--- config.mk ---
export PLATFORM = asap7
export DESIGN_NAME = line_packer
export DESIGN_NICKNAME = d
export VERILOG_FILES = /design/src/rtl/line_packer.sv
export SDC_FILE = /design/constraint.sdc
export NUM_CORES = 1
export LEC_CHECK = 0
export BUFFER_PORTS_ARGS = -buffer_cell BUFx3_ASAP7_75t_R
export CAP_MARGIN = 20
export CORE_ASPECT_RATIO = 1.75
export CORE_MARGIN = 3
export CORE_UTILIZATION = 35
export CORNER = WC
export DETAILED_ROUTE_END_ITERATION = 6
export GPL_ROUTABILITY_DRIVEN = 0
export PLACE_DENSITY_LB_ADDON = 0.25
export SLEW_MARGIN = 20
export SYNTH_ARGS = -nofsm -noshare
export SYNTH_HDL_FRONTEND = slang
export SYNTH_SLANG_ARGS = --single-unit
--- constraint.sdc ---
# times in ps, capacitances in fF
create_clock -name clk -period 8690 [get_ports clk]
set_input_delay 869 -clock clk [delete_from_list [all_inputs] [get_ports clk]]
set_output_delay 869 -clock clk [all_outputs]
set_load 5 [all_outputs]
--- src/rtl/line_packer.sv ---
// Packs WORD_W-bit words into WORD_W*WORDS-bit lines and issues one single-cycle Memory write per line.
// `LINE_PACKER_FLUSH_PAD_EN: a flush writes the partial line zero-padded; otherwise it is discarded.
module line_packer #(
    parameter int WORD_W    = 32,
    parameter int WORDS     = 16,
    parameter int ADDR_W    = 9,
    parameter int ADDR_STEP = 16
) (
    input  logic                      clk,
    input  logic                      rst,
    input  logic                      start_i,
    input  logic [ADDR_W-1:0]         base_addr_i,
    input  logic                      in_valid_i,
    output logic                      in_ready_o,
    input  logic [WORD_W-1:0]         in_data_i,
    input  logic                      flush_i,
    output logic [ADDR_W-1:0]         mem_address_o,
    output logic                      mem_we_o,
    output logic                      mem_oe_o,
    output logic [WORD_W*WORDS-1:0]   mem_din_o,
    output logic                      busy_o,
    output logic                      done_o,
    output logic [7:0]                line_count_o
);

    localparam int KW = (WORDS > 1) ? $clog2(WORDS) : 1;

    localparam logic [1:0] S_IDLE  = 2'd0;
    localparam logic [1:0] S_FILL  = 2'd1;
    localparam logic [1:0] S_WRITE = 2'd2;

    logic [1:0]              state_q, state_d;
    logic [KW-1:0]           k_q, k_d, k_next;
    logic [ADDR_W-1:0]       addr_q, addr_d;
    logic [WORD_W*WORDS-1:0] din_q, din_d;
    logic [7:0]              cnt_q, cnt_d;
    logic                    done_q, done_d;
    // Set when the pending WRITE must end the run (flush arrived with it).
    logic                    last_q, last_d;

    always_comb begin
        state_d = state_q;
        k_d     = k_q;
        k_next  = k_q;
        addr_d  = addr_q;
        din_d   = din_q;
        cnt_d   = cnt_q;
        done_d  = 1'b0;
        last_d  = last_q;
        case (state_q)
            S_IDLE: begin
                if (start_i) begin
                    state_d = S_FILL;
                    addr_d  = base_addr_i;
                    k_d     = '0;
                    din_d   = '0;
                    cnt_d   = '0;
                    last_d  = 1'b0;
                end
            end
            S_FILL: begin
                if (start_i) begin
                    addr_d = base_addr_i;
                    k_d    = '0;
                    din_d  = '0;
                    cnt_d  = '0;
                    last_d = 1'b0;
                end else begin
                    if (in_valid_i) begin
                        din_d[int'(k_q)*WORD_W +: WORD_W] = in_data_i;
                        k_next = k_q + 1'b1;
                    end
                    k_d = k_next;
                    if (in_valid_i && k_q == KW'(WORDS-1)) begin
                        state_d = S_WRITE;
                        k_d     = '0;
                        last_d  = flush_i;
                    end else if (flush_i) begin
`ifdef LINE_PACKER_FLUSH_PAD_EN
                        if (k_next != '0) begin
                            state_d = S_WRITE;
                            last_d  = 1'b1;
                        end else begin
                            state_d = S_IDLE;
                            done_d  = 1'b1;
                        end
`else
                        state_d = S_IDLE;
                        done_d  = 1'b1;
                        k_d     = '0;
                        din_d   = '0;
`endif
                    end
                end
            end
            S_WRITE: begin
                addr_d = addr_q + ADDR_W'(ADDR_STEP);
                cnt_d  = cnt_q + 8'd1;
                k_d    = '0;
                din_d  = '0;
                last_d = 1'b0;
                if (last_q) begin
                    state_d = S_IDLE;
                    done_d  = 1'b1;
                end else begin
                    state_d = S_FILL;
                end
            end
            default: state_d = S_IDLE;
        endcase
    end

    always_ff @(posedge clk or posedge rst) begin
        if (rst) begin
            state_q <= S_IDLE;
            k_q     <= '0;
            addr_q  <= '0;
            din_q   <= '0;
            cnt_q   <= '0;
            done_q  <= 1'b0;
            last_q  <= 1'b0;
        end else begin
            state_q <= state_d;
            k_q     <= k_d;
            addr_q  <= addr_d;
            din_q   <= din_d;
            cnt_q   <= cnt_d;
            done_q  <= done_d;
            last_q  <= last_d;
        end
    end

    assign in_ready_o    = (state_q == S_FILL);
    assign mem_we_o      = (state_q == S_WRITE);
    assign mem_oe_o      = (state_q != S_WRITE);
    assign busy_o        = (state_q != S_IDLE);
    assign done_o        = done_q;
    assign mem_address_o = addr_q;
    assign mem_din_o     = din_q;
    assign line_count_o  = cnt_q;

endmodule

# Yosys cells after proc, flatten, opt, wreduce, memory -nomap -nowiden
# Cells that the tools add are included.
word_totals:
  reg_bits: 537
  latchBits: 0
  mem_bits_rw: 0
  rom_bits: 0
  output_inout_bits: 534
  wordCells: 66
  memories: 0
op_classes:
  n_addsub: 4
  multipliers: 0
  n_div: 0
  order_cmp: 0
  n_eq_ne: 10
  shift: 2
  n_mux: 32
  n_bitwise: 0
  n_reduce_logical: 11
op_table:
  columns: ["cell", "count"]
  rows:
  - ["two-way mux 512 bit", 5]
  - ["one-hot mux 512 bit (3 select lines)", 1]
  - ["bitwise mux 512 bit", 1]
  - ["variable shift 32 x 33 -> 512 bit, first input constant", 1]
  - ["indexed part select 32 x 33 -> 512 bit", 1]
  - ["negation 9 -> 33 bit", 1]
  - ["two-way mux 4 bit", 5]
  - ["one-hot mux 9 bit (2 select lines)", 1]
  - ["one-hot mux 8 bit (2 select lines)", 1]
  - ["one-hot mux 4 bit (3 select lines)", 1]
  - ["adder 9 x 5 -> 9 bit, second input constant", 1]
  - ["two-way mux 9 bit", 1]
  - ["AND reduction 3 bit", 3]
  - ["adder 8 x 1 -> 8 bit, second input constant", 1]
  - ["two-way mux 1 bit", 8]
  - ["two-way mux 2 bit", 4]
  - ["two-way mux 8 bit", 1]
  - ["!= test 2 bit, second input constant", 3]
  - ["one-hot mux 2 bit (3 select lines)", 1]
  - ["!= test 5 x 3 -> 1 bit, second input constant", 1]
  - ["adder 4 x 1 -> 4 bit, second input constant", 1]
  - ["== test 4 bit, second input constant", 1]
  - ["AND reduction 2 bit", 2]
  - ["nonzero test 2 bit", 2]
  - ["other kinds (11)", 11]

# Depth between registers and ports, before layout
# Gate-level depths: netlist of the first run.
depth:
  word_depth: 8
  depth_mapped: 9
  ltp_nobuf: 5

# Least setup slack after synthesis of the first run
# Ideal clock, no wire load.
synth_timing:
  path_kind: "register to output"
  startpoint: "reg state_q[1]"
  endpoint: "out mem_we_o"
  arrival_ps: 327.1
  required_time_ps: 7821.0
  path_slack_ps: 7493.9
  path_stages_with_launch: 5
  cell_sequence: "DFFASRHQNx1 BUFx6f INVx1 NAND2x1 INVx1"
synth_between:
  elab_chain_cells: 1
synth_lines:
  columns: ["item", "line_no", "source"]
  rows:
  - ["start: declaration", "32", "logic [1:0] state_q, state_d;"]
  - ["start signal: assignment", "123", "state_q <= state_d;"]
  - ["== test 2 bit", "134", "assign mem_we_o = (state_q == S_WRITE);"]
  - ["end: declaration", "18", "output logic mem_we_o,"]
# No other way between the ends.

# Worst setup path in the final report of the first run
layout_timing:
  startpoint: "in start_i"
  endpoint: "reg din_q[234], in the netlist mem_din_o[234]"
layout_between:
  elab_chain_cells: 2
  word_cells_on_any_way: 4
layout_lines:
  columns: ["item", "line_no", "source"]
  rows:
  - ["start: declaration", "11", "input logic start_i,"]
  - ["two-way mux 512 bit / != test 2 bit (equally long branches)", null, null]
  - ["one-hot mux 512 bit (3 select lines) / AND reduction 2 bit (equally long branches)", null, null]
  - ["end signal: assignment", "126", "din_q <= din_d;"]
  - ["end: declaration", "35", "logic [WORD_W*WORDS-1:0] din_q, din_d;"]
# Several ways; a longest one is shown, not always the timed one.
# A chain may end at the register's enable or synchronous reset.

==> impl_metrics.prom, run 1 <==
# TYPE chip_impl_metric gauge
chip_impl_metric{name="clkSlewWorstSetupHoldPaths",unit="ps"} 23
chip_impl_metric{name="critPathMaxFanout",unit=""} 100
chip_impl_metric{name="drc",unit=""} 0
chip_impl_info{name="slowest_stage",value="BUFx2_ASAP7_75t_R"} 1
chip_impl_metric{name="critPathArrivalTime",unit="ps"} 1749
chip_impl_metric{name="syn_area",unit="um^2"} 447
chip_impl_metric{name="p_per_area",unit="nW/um^2"} 212
chip_impl_metric{name="setup_viol_count_final",unit=""} 0
chip_impl_metric{name="die_y_extent",unit="um"} 53.3
chip_impl_metric{name="antenna_cells",unit=""} 0
chip_impl_info{name="worst_r2r_startpoint",value="state_q[0]"} 1
chip_impl_metric{name="cp_data_required_time",unit="ps"} 8778
chip_impl_metric{name="synth.ff_latch_count",unit=""} 537
chip_impl_metric{name="vias",unit=""} 30300
chip_impl_metric{name="yosysWarnings",unit=""} 1
chip_impl_metric{name="postCtsHoldBufs",unit=""} 0
chip_impl_metric{name="area_growth_syn_to_layout",unit="%"} 5.46
chip_impl_metric{name="dr_wl_m4",unit="um"} 1970
chip_impl_metric{name="worst_slew_margin_rel",unit="%"} 21.2
chip_impl_metric{name="yosysTopAreaCellShare",unit="%"} 45.5
chip_impl_metric{name="synth-seq-area-share",unit="%"} 45.5
chip_impl_metric{name="numClockSinks",unit=""} 537
chip_impl_metric{name="utilization",unit="%"} 37.2
chip_impl_metric{name="period_needed",unit="ps"} 1661
chip_impl_metric{name="final_nets",unit=""} 3663
chip_impl_metric{name="final_critical_path_setup_slack",unit="ps"} 7029
chip_impl_metric{name="timing.final.max_slew_violations",unit=""} 0
chip_impl_metric{name="total_global_route_track_usage",unit="%"} 9.36
chip_impl_metric{name="die-width",unit="um"} 33.0
chip_impl_metric{name="final_layout_size_suffix_gt1_share",unit="%"} 35.5
chip_impl_metric{name="yosysUniqueCellTypes",unit=""} 36
chip_impl_metric{name="drt-m2-wl",unit="um"} 5190
chip_impl_metric{name="place.port_buffers",unit=""} 579
chip_impl_metric{name="worst_case_hold_slack",unit="ps"} 92.0
chip_impl_metric{name="grt_start_max_net_pins",unit=""} 104
chip_impl_info{name="timing.critical_path.from",value="start_i"} 1
chip_impl_metric{name="final.period_utilization",unit="%"} 19.1
chip_impl_metric{name="cts.repair.resized",unit=""} 0
chip_impl_metric{name="route.m3.wl",unit="um"} 6790
chip_impl_info{name="synthTopCellsByArea",value="DFFASRHQNx1_ASAP7_75t_R 46%, BUFx6f_ASAP7_75t_R 13%, OA211x2_ASAP7_75t_R 11%"} 1
chip_impl_metric{name="peakVddDrop",unit="uV"} 207
chip_impl_metric{name="floorplan.die_area",unit="um^2"} 1760
chip_impl_info{name="outcome",value="completed"} 1
chip_impl_metric{name="num_io_pins",unit=""} 580
chip_impl_info{name="critical_path.startpoint_type",value="input port"} 1
chip_impl_metric{name="number_of_global_route_vias_before_repair",unit=""} 25200
chip_impl_metric{name="timing.max_cap.violations",unit=""} 0
chip_impl_metric{name="timing.clock.skew",unit="ps"} 14.7
chip_impl_metric{name="postPlaceCellArea",unit="um^2"} 452
chip_impl_metric{name="core",unit="um^2"} 1270
chip_impl_metric{name="grt_pass1_wl",unit="um"} 19500
chip_impl_info{name="rsz0062_at_grt",value="no"} 1
chip_impl_metric{name="row_count",unit=""} 174
chip_impl_metric{name="finalHoldViolations",unit=""} 0
chip_impl_metric{name="tns",unit="ps"} 0
chip_impl_info{name="clock_tree.root_cell",value="BUFx16f_ASAP7_75t_R"} 1
chip_impl_metric{name="cts.path.max_buffers",unit=""} 3
chip_impl_metric{name="routedWlPerCell",unit="um"} 3.54
chip_impl_info{name="cpMostUsedCell",value="BUFx5_ASAP7_75t_R"} 1
chip_impl_metric{name="worst_hold_stages",unit=""} 1
chip_impl_metric{name="static-leakage-power",unit="nW"} 6140
chip_impl_metric{name="drt_iter0_drc",unit=""} 835
chip_impl_metric{name="design_area",unit="um^2"} 472
chip_impl_info{name="tritoncts",value="done"} 1
chip_impl_info{name="yosysTopAreaCell",value="DFFASRHQNx1_ASAP7_75t_R"} 1
chip_impl_info{name="critPathCapture",value="mem_din_o[234]"} 1
chip_impl_metric{name="synth.avg_cell_area",unit="um^2"} 0.145
chip_impl_info{name="hold_path.class",value="reg2reg"} 1
chip_impl_metric{name="post_drt_via_cell_ratio",unit=""} 7.44
chip_impl_metric{name="detailedPlace.worstSlack",unit="ps"} 6955
chip_impl_metric{name="detailed_place_hpwl",unit="um"} 10000
chip_impl_metric{name="drt_pre_antenna_iters",unit=""} 4
chip_impl_metric{name="timing.critical_path.slowest_cell_delay",unit="ps"} 160
chip_impl_metric{name="grt_overflow",unit=""} 0
chip_impl_metric{name="ff2ff_setup_slack",unit="ps"} 7602
chip_impl_metric{name="max_slew.worst_pin.slew",unit="ps"} 252
chip_impl_metric{name="start_util",unit="%"} 35.3
chip_impl_metric{name="worstSkewPairLatency",unit="ps"} 127
chip_impl_metric{name="rr_worst_depth",unit=""} 7
chip_impl_metric{name="fmax",unit="MHz"} 602
chip_impl_metric{name="antenna_left",unit=""} 0
chip_impl_metric{name="h-tree-depth",unit=""} 1
chip_impl_metric{name="cts_inserted_buffers",unit=""} 29
chip_impl_info{name="crit_path_end_kind",value="flip-flop"} 1
chip_impl_info{name="crit_path_cell_trace",value="BUFx3, INVx1, AND3x1, AO221x2, BUFx5, BUFx5, BUFx2, OA211x2"} 1
chip_impl_metric{name="netlist_instances",unit=""} 3081
chip_impl_info{name="timing.setup.critical_path_class",value="in2reg"} 1
chip_impl_metric{name="post_cts.repair.setup_buffers",unit=""} 0
chip_impl_metric{name="drt-total-wl",unit="um"} 14400
chip_impl_info{name="r2r-end",value="mem_din_o[234]"} 1
## cells in the final DEF, fill, tap and decap left out, types with 2 or more instances in the layout
master,count
INVx4_ASAP7_75t_R,7
AND5x1_ASAP7_75t_R,3
BUFx10_ASAP7_75t_R,6
BUFx5_ASAP7_75t_R,15
INVx1_ASAP7_75t_R,571
BUFx16f_ASAP7_75t_R,14
OR5x1_ASAP7_75t_R,3
BUFx3_ASAP7_75t_R,585
OA21x2_ASAP7_75t_R,106
OA211x2_ASAP7_75t_R,420
NOR3x1_ASAP7_75t_R,2
INVx6_ASAP7_75t_R,2
OR4x1_ASAP7_75t_R,5
AND2x2_ASAP7_75t_R,11
OAI21x1_ASAP7_75t_R,2
NOR2x1_ASAP7_75t_R,40
OR3x1_ASAP7_75t_R,131
AND3x1_ASAP7_75t_R,114
AO32x1_ASAP7_75t_R,2
AOI211x1_ASAP7_75t_R,3
AND4x1_ASAP7_75t_R,10
TIEHIx1_ASAP7_75t_R,537
BUFx2_ASAP7_75t_R,37
AO21x1_ASAP7_75t_R,274
XNOR2x2_ASAP7_75t_R,3
BUFx24_ASAP7_75t_R,26
AOI21x1_ASAP7_75t_R,97
OR2x2_ASAP7_75t_R,33
BUFx8_ASAP7_75t_R,2
DFFASRHQNx1_ASAP7_75t_R,537
INVx3_ASAP7_75t_R,7
BUFx6f_ASAP7_75t_R,5
NAND2x1_ASAP7_75t_R,17
## cells by family (layout without fill, tap and decap cells)
logic type | Yosys count | after routing | synth area share (%)
AO/OA/AOI/OAI | 909 | 909 | 21.7
XOR/XNOR | 3 | 3 | 0.108
buffers and inverters | 1259 | 1282 | 25.2
flip-flops | 537 | 537 | 45.5
other | 1 | 537 | 0.00978
AND/OR/NAND/NOR | 372 | 372 | 7.44
## how the worst min path moves through the flow
stage / endpoint / slack [ps] / from
finish: line_count_o[3] / 92 / line_count_o[3]
global route: line_count_o[3] / 94 / line_count_o[3]
CTS: line_count_o[3] / 93 / line_count_o[3]
detailed placement: line_count_o[3] / 93 / line_count_o[3]
global placement: line_count_o[3] / 92 / line_count_o[3]
floorplan: line_count_o[3] / 86 / line_count_o[3]
## synth_stat cells, drive strengths merged
library cell  count
NAND2            18
OR4               5
AOI211            3
OA211           420
AND4             11
NOR3              2
AND3            114
NOR2             40
OAI21             2
DFFASRHQN       537
AOI21            97
AO21            274
BUF             685
TIEHI             1
OA31              1
AO31              1
OR2              34
AND2             11
INV             574
AO221             2
AND5              3
AO211             1
XNOR2             3
AO32              2
OR5               3
OR3             131
OA21            106
## sequential cells by signal (all words and copies together), names as in the netlist
register       count
k_q                4
last_q             1
state_q            2
mem_din_o        512
done_o             1
line_count_o       8
mem_address_o      9
## routing by layer
layer,up-vias,part of all wire (%),global-route usage [%]
M4,306,14,4.61
M6,0,0,0
M5,0,3.3,1.90
M3,2117,47,18.7
M1,10200,-,-
M7,-,0,0
M2,17700,36,20.6
## worst max-delay path: cells and delay by family
| kind | cells | cell delay [ps] |
|---|---|---|
| buffers and inverters | 5 | 504 |
| AO/OA/AOI/OAI | 2 | 198 |
| AND/OR/NAND/NOR | 1 | 65 |
## power by group
part	switching (W)	internal [W]
Combinational	0.00000884	0.00000277
Sequential	0.000000236	0.0000320
Clock	0.0000218	0.0000283
Total	0.0000308	0.0000631
## final cells by class
cell class	instances	area (um^2)
inverters	574	25.2
multi-input cells	1284	131
clock buffers	36	13.4
well taps	436	12.7
fillers	6220	794
clock inverters	18	1.95
flip-flops and latches	537	204
tie cells	537	23.5
repair buffers	654	60.3
## stage by stage
| stage | power, W | cells |
|---|---|---|
| 2_1_floorplan | 0.0000506 | 3617 |
| 3_3_place_gp | 0.0000500 | 4007 |
| 3_5_place_dp | 0.0000500 | 4007 |
| 4_1_cts | 0.000100 | 4061 |
| 5_1_grt | 0.000103 | 4076 |
| 6_report | 0.000100 | 4076 |
Note: power is estimated with default switching activity, not from simulation.
==> run 2, diff against run 1 <==
Clock period 8690 ps to 1485 ps, I/O delays scaled along.
==> impl_metrics.prom, run 2 (synthesized netlist as in run 1, its figures left out) <==
# TYPE chip_impl_metric gauge
chip_impl_metric{name="number_of_flip_flops_in_the_largest_register",unit=""} 512
chip_impl_info{name="timing.setup.critical_path_class",value="reg2reg"} 1
chip_impl_metric{name="cts_inserted_buffers",unit=""} 29
chip_impl_info{name="most_common_cell_after_layout_fill_and_taps_aside",value="BUFx3_ASAP7_75t_R"} 1
chip_impl_metric{name="grt_start_max_net_pins",unit=""} 119
chip_impl_metric{name="p_per_area",unit="nW/um^2"} 1190
chip_impl_metric{name="drc",unit=""} 0
chip_impl_metric{name="worst_slew_margin_rel",unit="%"} 21.4
chip_impl_metric{name="die-width",unit="um"} 33.0
chip_impl_metric{name="net_switching_share_of_the_total_power",unit="%"} 31.2
chip_impl_info{name="crit_path_end_kind",value="flip-flop"} 1
chip_impl_metric{name="detailed_place_hpwl",unit="um"} 9970
chip_impl_metric{name="postCtsHoldBufs",unit=""} 0
chip_impl_metric{name="timing.final.max_slew_violations",unit=""} 0
chip_impl_info{name="timing.critical_path.from",value="state_q[0]"} 1
chip_impl_metric{name="place.port_buffers",unit=""} 579
chip_impl_metric{name="seqCellArea",unit="um^2"} 204
chip_impl_metric{name="clkSlewWorstSetupHoldPaths",unit="ps"} 23
chip_impl_info{name="hold_path.class",value="in2async"} 1
chip_impl_metric{name="grt_overflow",unit=""} 0
chip_impl_metric{name="post_cts.repair.setup_buffers",unit=""} 0
chip_impl_metric{name="floorplan.die_area",unit="um^2"} 1760
chip_impl_metric{name="antenna_cells",unit=""} 0
chip_impl_info{name="worst_r2r_startpoint",value="state_q[0]"} 1
chip_impl_metric{name="numClockSinks",unit=""} 537
chip_impl_metric{name="final_critical_path_setup_slack",unit="ps"} 607
chip_impl_metric{name="period_needed",unit="ps"} 878
chip_impl_metric{name="antenna_left",unit=""} 0
chip_impl_metric{name="row_count",unit=""} 174
chip_impl_metric{name="timing.critical_path.slowest_cell_delay",unit="ps"} 153
chip_impl_metric{name="drt_pre_antenna_iters",unit=""} 6
chip_impl_metric{name="post_drt_via_cell_ratio",unit=""} 7.46
chip_impl_metric{name="routedWlPerCell",unit="um"} 3.53
chip_impl_metric{name="number_of_global_route_vias_before_repair",unit=""} 25100
chip_impl_metric{name="instances_no_fill",unit=""} 4063
chip_impl_metric{name="max_slew.worst_pin.slew",unit="ps"} 251
chip_impl_metric{name="vias",unit=""} 30300
chip_impl_metric{name="core",unit="um^2"} 1270
chip_impl_metric{name="drt-total-wl",unit="um"} 14300
chip_impl_metric{name="power_frac_clock",unit="%"} 53.0
chip_impl_metric{name="final_nets",unit=""} 3655
chip_impl_info{name="slowest_stage",value="DFFASRHQNx1_ASAP7_75t_R"} 1
chip_impl_metric{name="finalHoldViolations",unit=""} 0
chip_impl_metric{name="dp_cells",unit=""} 4005
chip_impl_metric{name="die_y_extent",unit="um"} 53.3
chip_impl_metric{name="static-leakage-power",unit="nW"} 6090
chip_impl_metric{name="timing.max_cap.violations",unit=""} 0
chip_impl_info{name="clock_tree.root_cell",value="BUFx16f_ASAP7_75t_R"} 1
chip_impl_metric{name="cts.path.max_buffers",unit=""} 3
chip_impl_metric{name="drt_iter0_drc",unit=""} 776
chip_impl_info{name="crit_path_cell_trace",value="INVx1, AND3x1, AO221x2, BUFx6f, BUFx16f, BUFx16f, BUFx6f, OA211x2"} 1
chip_impl_metric{name="grt_pass1_wl",unit="um"} 19300
chip_impl_metric{name="final.period_utilization",unit="%"} 59.1
chip_impl_metric{name="cts.repair.resized",unit=""} 0
chip_impl_metric{name="num_io_pins",unit=""} 580
chip_impl_metric{name="critPathArrivalTime",unit="ps"} 967
chip_impl_info{name="most-common-layout-cells",value="584 x BUFx3_ASAP7_75t_R, 571 x INVx1_ASAP7_75t_R, 537 x DFFASRHQNx1_ASAP7_75t_R, 537 x TIEHIx1_ASAP7_75t_R, 420 x OA211x2_ASAP7_75t_R"} 1
chip_impl_metric{name="h-tree-depth",unit=""} 1
chip_impl_metric{name="area_growth_syn_to_layout",unit="%"} 5.15
chip_impl_metric{name="start_util",unit="%"} 35.3
chip_impl_metric{name="critPathMaxFanout",unit=""} 118
chip_impl_metric{name="detailedPlace.worstSlack",unit="ps"} 653
chip_impl_metric{name="timing.clock.skew",unit="ps"} 12.1
chip_impl_metric{name="setup_viol_count_final",unit=""} 0
chip_impl_info{name="outcome",value="completed"} 1
chip_impl_metric{name="total_global_route_track_usage",unit="%"} 9.27
chip_impl_info{name="rsz0062_at_grt",value="no"} 1
chip_impl_metric{name="tns",unit="ps"} 0
chip_impl_metric{name="cp_data_required_time",unit="ps"} 1574
chip_impl_metric{name="final_layout_size_suffix_gt1_share",unit="%"} 35.2
chip_impl_metric{name="worstSkewPairLatency",unit="ps"} 126
chip_impl_metric{name="n_fill_cell",unit=""} 6251
chip_impl_metric{name="multi_input_logic_area",unit="um^2"} 131
chip_impl_metric{name="fmax",unit="MHz"} 1140
chip_impl_info{name="tritoncts",value="done"} 1
chip_impl_metric{name="power.share.sequential",unit="%"} 34.0
chip_impl_metric{name="peakVddDrop",unit="uV"} 1800
chip_impl_metric{name="share_comb_of_total_power",unit="%"} 13.0
chip_impl_metric{name="power.net_switching",unit="W"} 0.000174
chip_impl_metric{name="p_int",unit="W"} 0.000378
chip_impl_info{name="critical_path.startpoint_type",value="flip-flop"} 1
[run 2: cell types whose count changed in the layout (fill, tap and decap cells not counted), moves of 4 or more]
cell / previous run / this run
BUFx8_ASAP7_75t_R: 2 / 9
INVx4_ASAP7_75t_R: 7 / 1
BUFx16f_ASAP7_75t_R: 14 / 9
BUFx5_ASAP7_75t_R: 15 / 10
INVx3_ASAP7_75t_R: 7 / 2
BUFx6f_ASAP7_75t_R: 5 / 9
[run 2: metrics by stage]
stage          instance area [um^2]  hold WS [ps]  utilization [%]  total power [W]
6_report                        470          29.8             37.1         0.000559
5_1_grt                         470          18.4             37.1         0.000575
4_1_cts                         467          48.9             36.9         0.000559
3_5_place_dp                    452          94.4             35.7         0.000265
3_3_place_gp                    452          93.8             35.7         0.000265
2_1_floorplan                   471          86.0                -         0.000262
[run 2: cell type report]
| class | instances | area share (%) |
|---|---|---|
| flip-flops and latches | 537 | 43.3 |
| multi-input cells | 1284 | 27.8 |
| repair buffers | 646 | 12.5 |
| inverters | 574 | 5.37 |
| tie cells | 537 | 5.00 |
| clock buffers | 43 | 3.12 |
| well taps | 436 | 2.70 |
| clock inverters | 6 | 0.183 |
[run 2: worst paths after layout]
path / to / slack [ps] / depth (start not counted)
setup / recovery: mem_din_o[250] / 607 / 8
hold / removal: mem_din_o[138] / 30 / 2
setup reg to reg: mem_din_o[250] / 607 / 8
hold reg to reg: line_count_o[3] / 94 / 1
max in group asynchronous: mem_din_o[411] / 1067 / 6
min in group clk: done_o / 67 / 2
[run 2: routing by layer]
metal | routed length [um] | GRT usage [%] | up-vias
M5 | 510 | 2.08 | 6
M4 | 1960 | 4.51 | 297
M6 | 3 | 0 | 0
M1 | - | - | 10200
M2 | 5190 | 20.6 | 17700
M7 | 0 | 0 | -
M3 | 6680 | 18.3 | 2203
[run 2: power groups by stage]
| stage | combinational (W) | clock (W) | sequential (W) |
|---|---|---|---|
| 5_1_grt | 0.0000766 | 0.000309 | 0.000190 |
| 3_5_place_dp | 0.0000707 | 0 | 0.000194 |
| 3_3_place_gp | 0.0000706 | 0 | 0.000194 |
| 2_1_floorplan | 0.0000678 | 0 | 0.000194 |
| 6_report | 0.0000726 | 0.000296 | 0.000190 |
| 4_1_cts | 0.0000708 | 0.000299 | 0.000190 |
[run 2: worst max-delay path, delay by kind of cell (launching register included)]
kind	cells	cell delay, ps
AO/OA/AOI/OAI	2	192
buffers and inverters	5	336
flip-flops	1	153
AND/OR/NAND/NOR	1	79
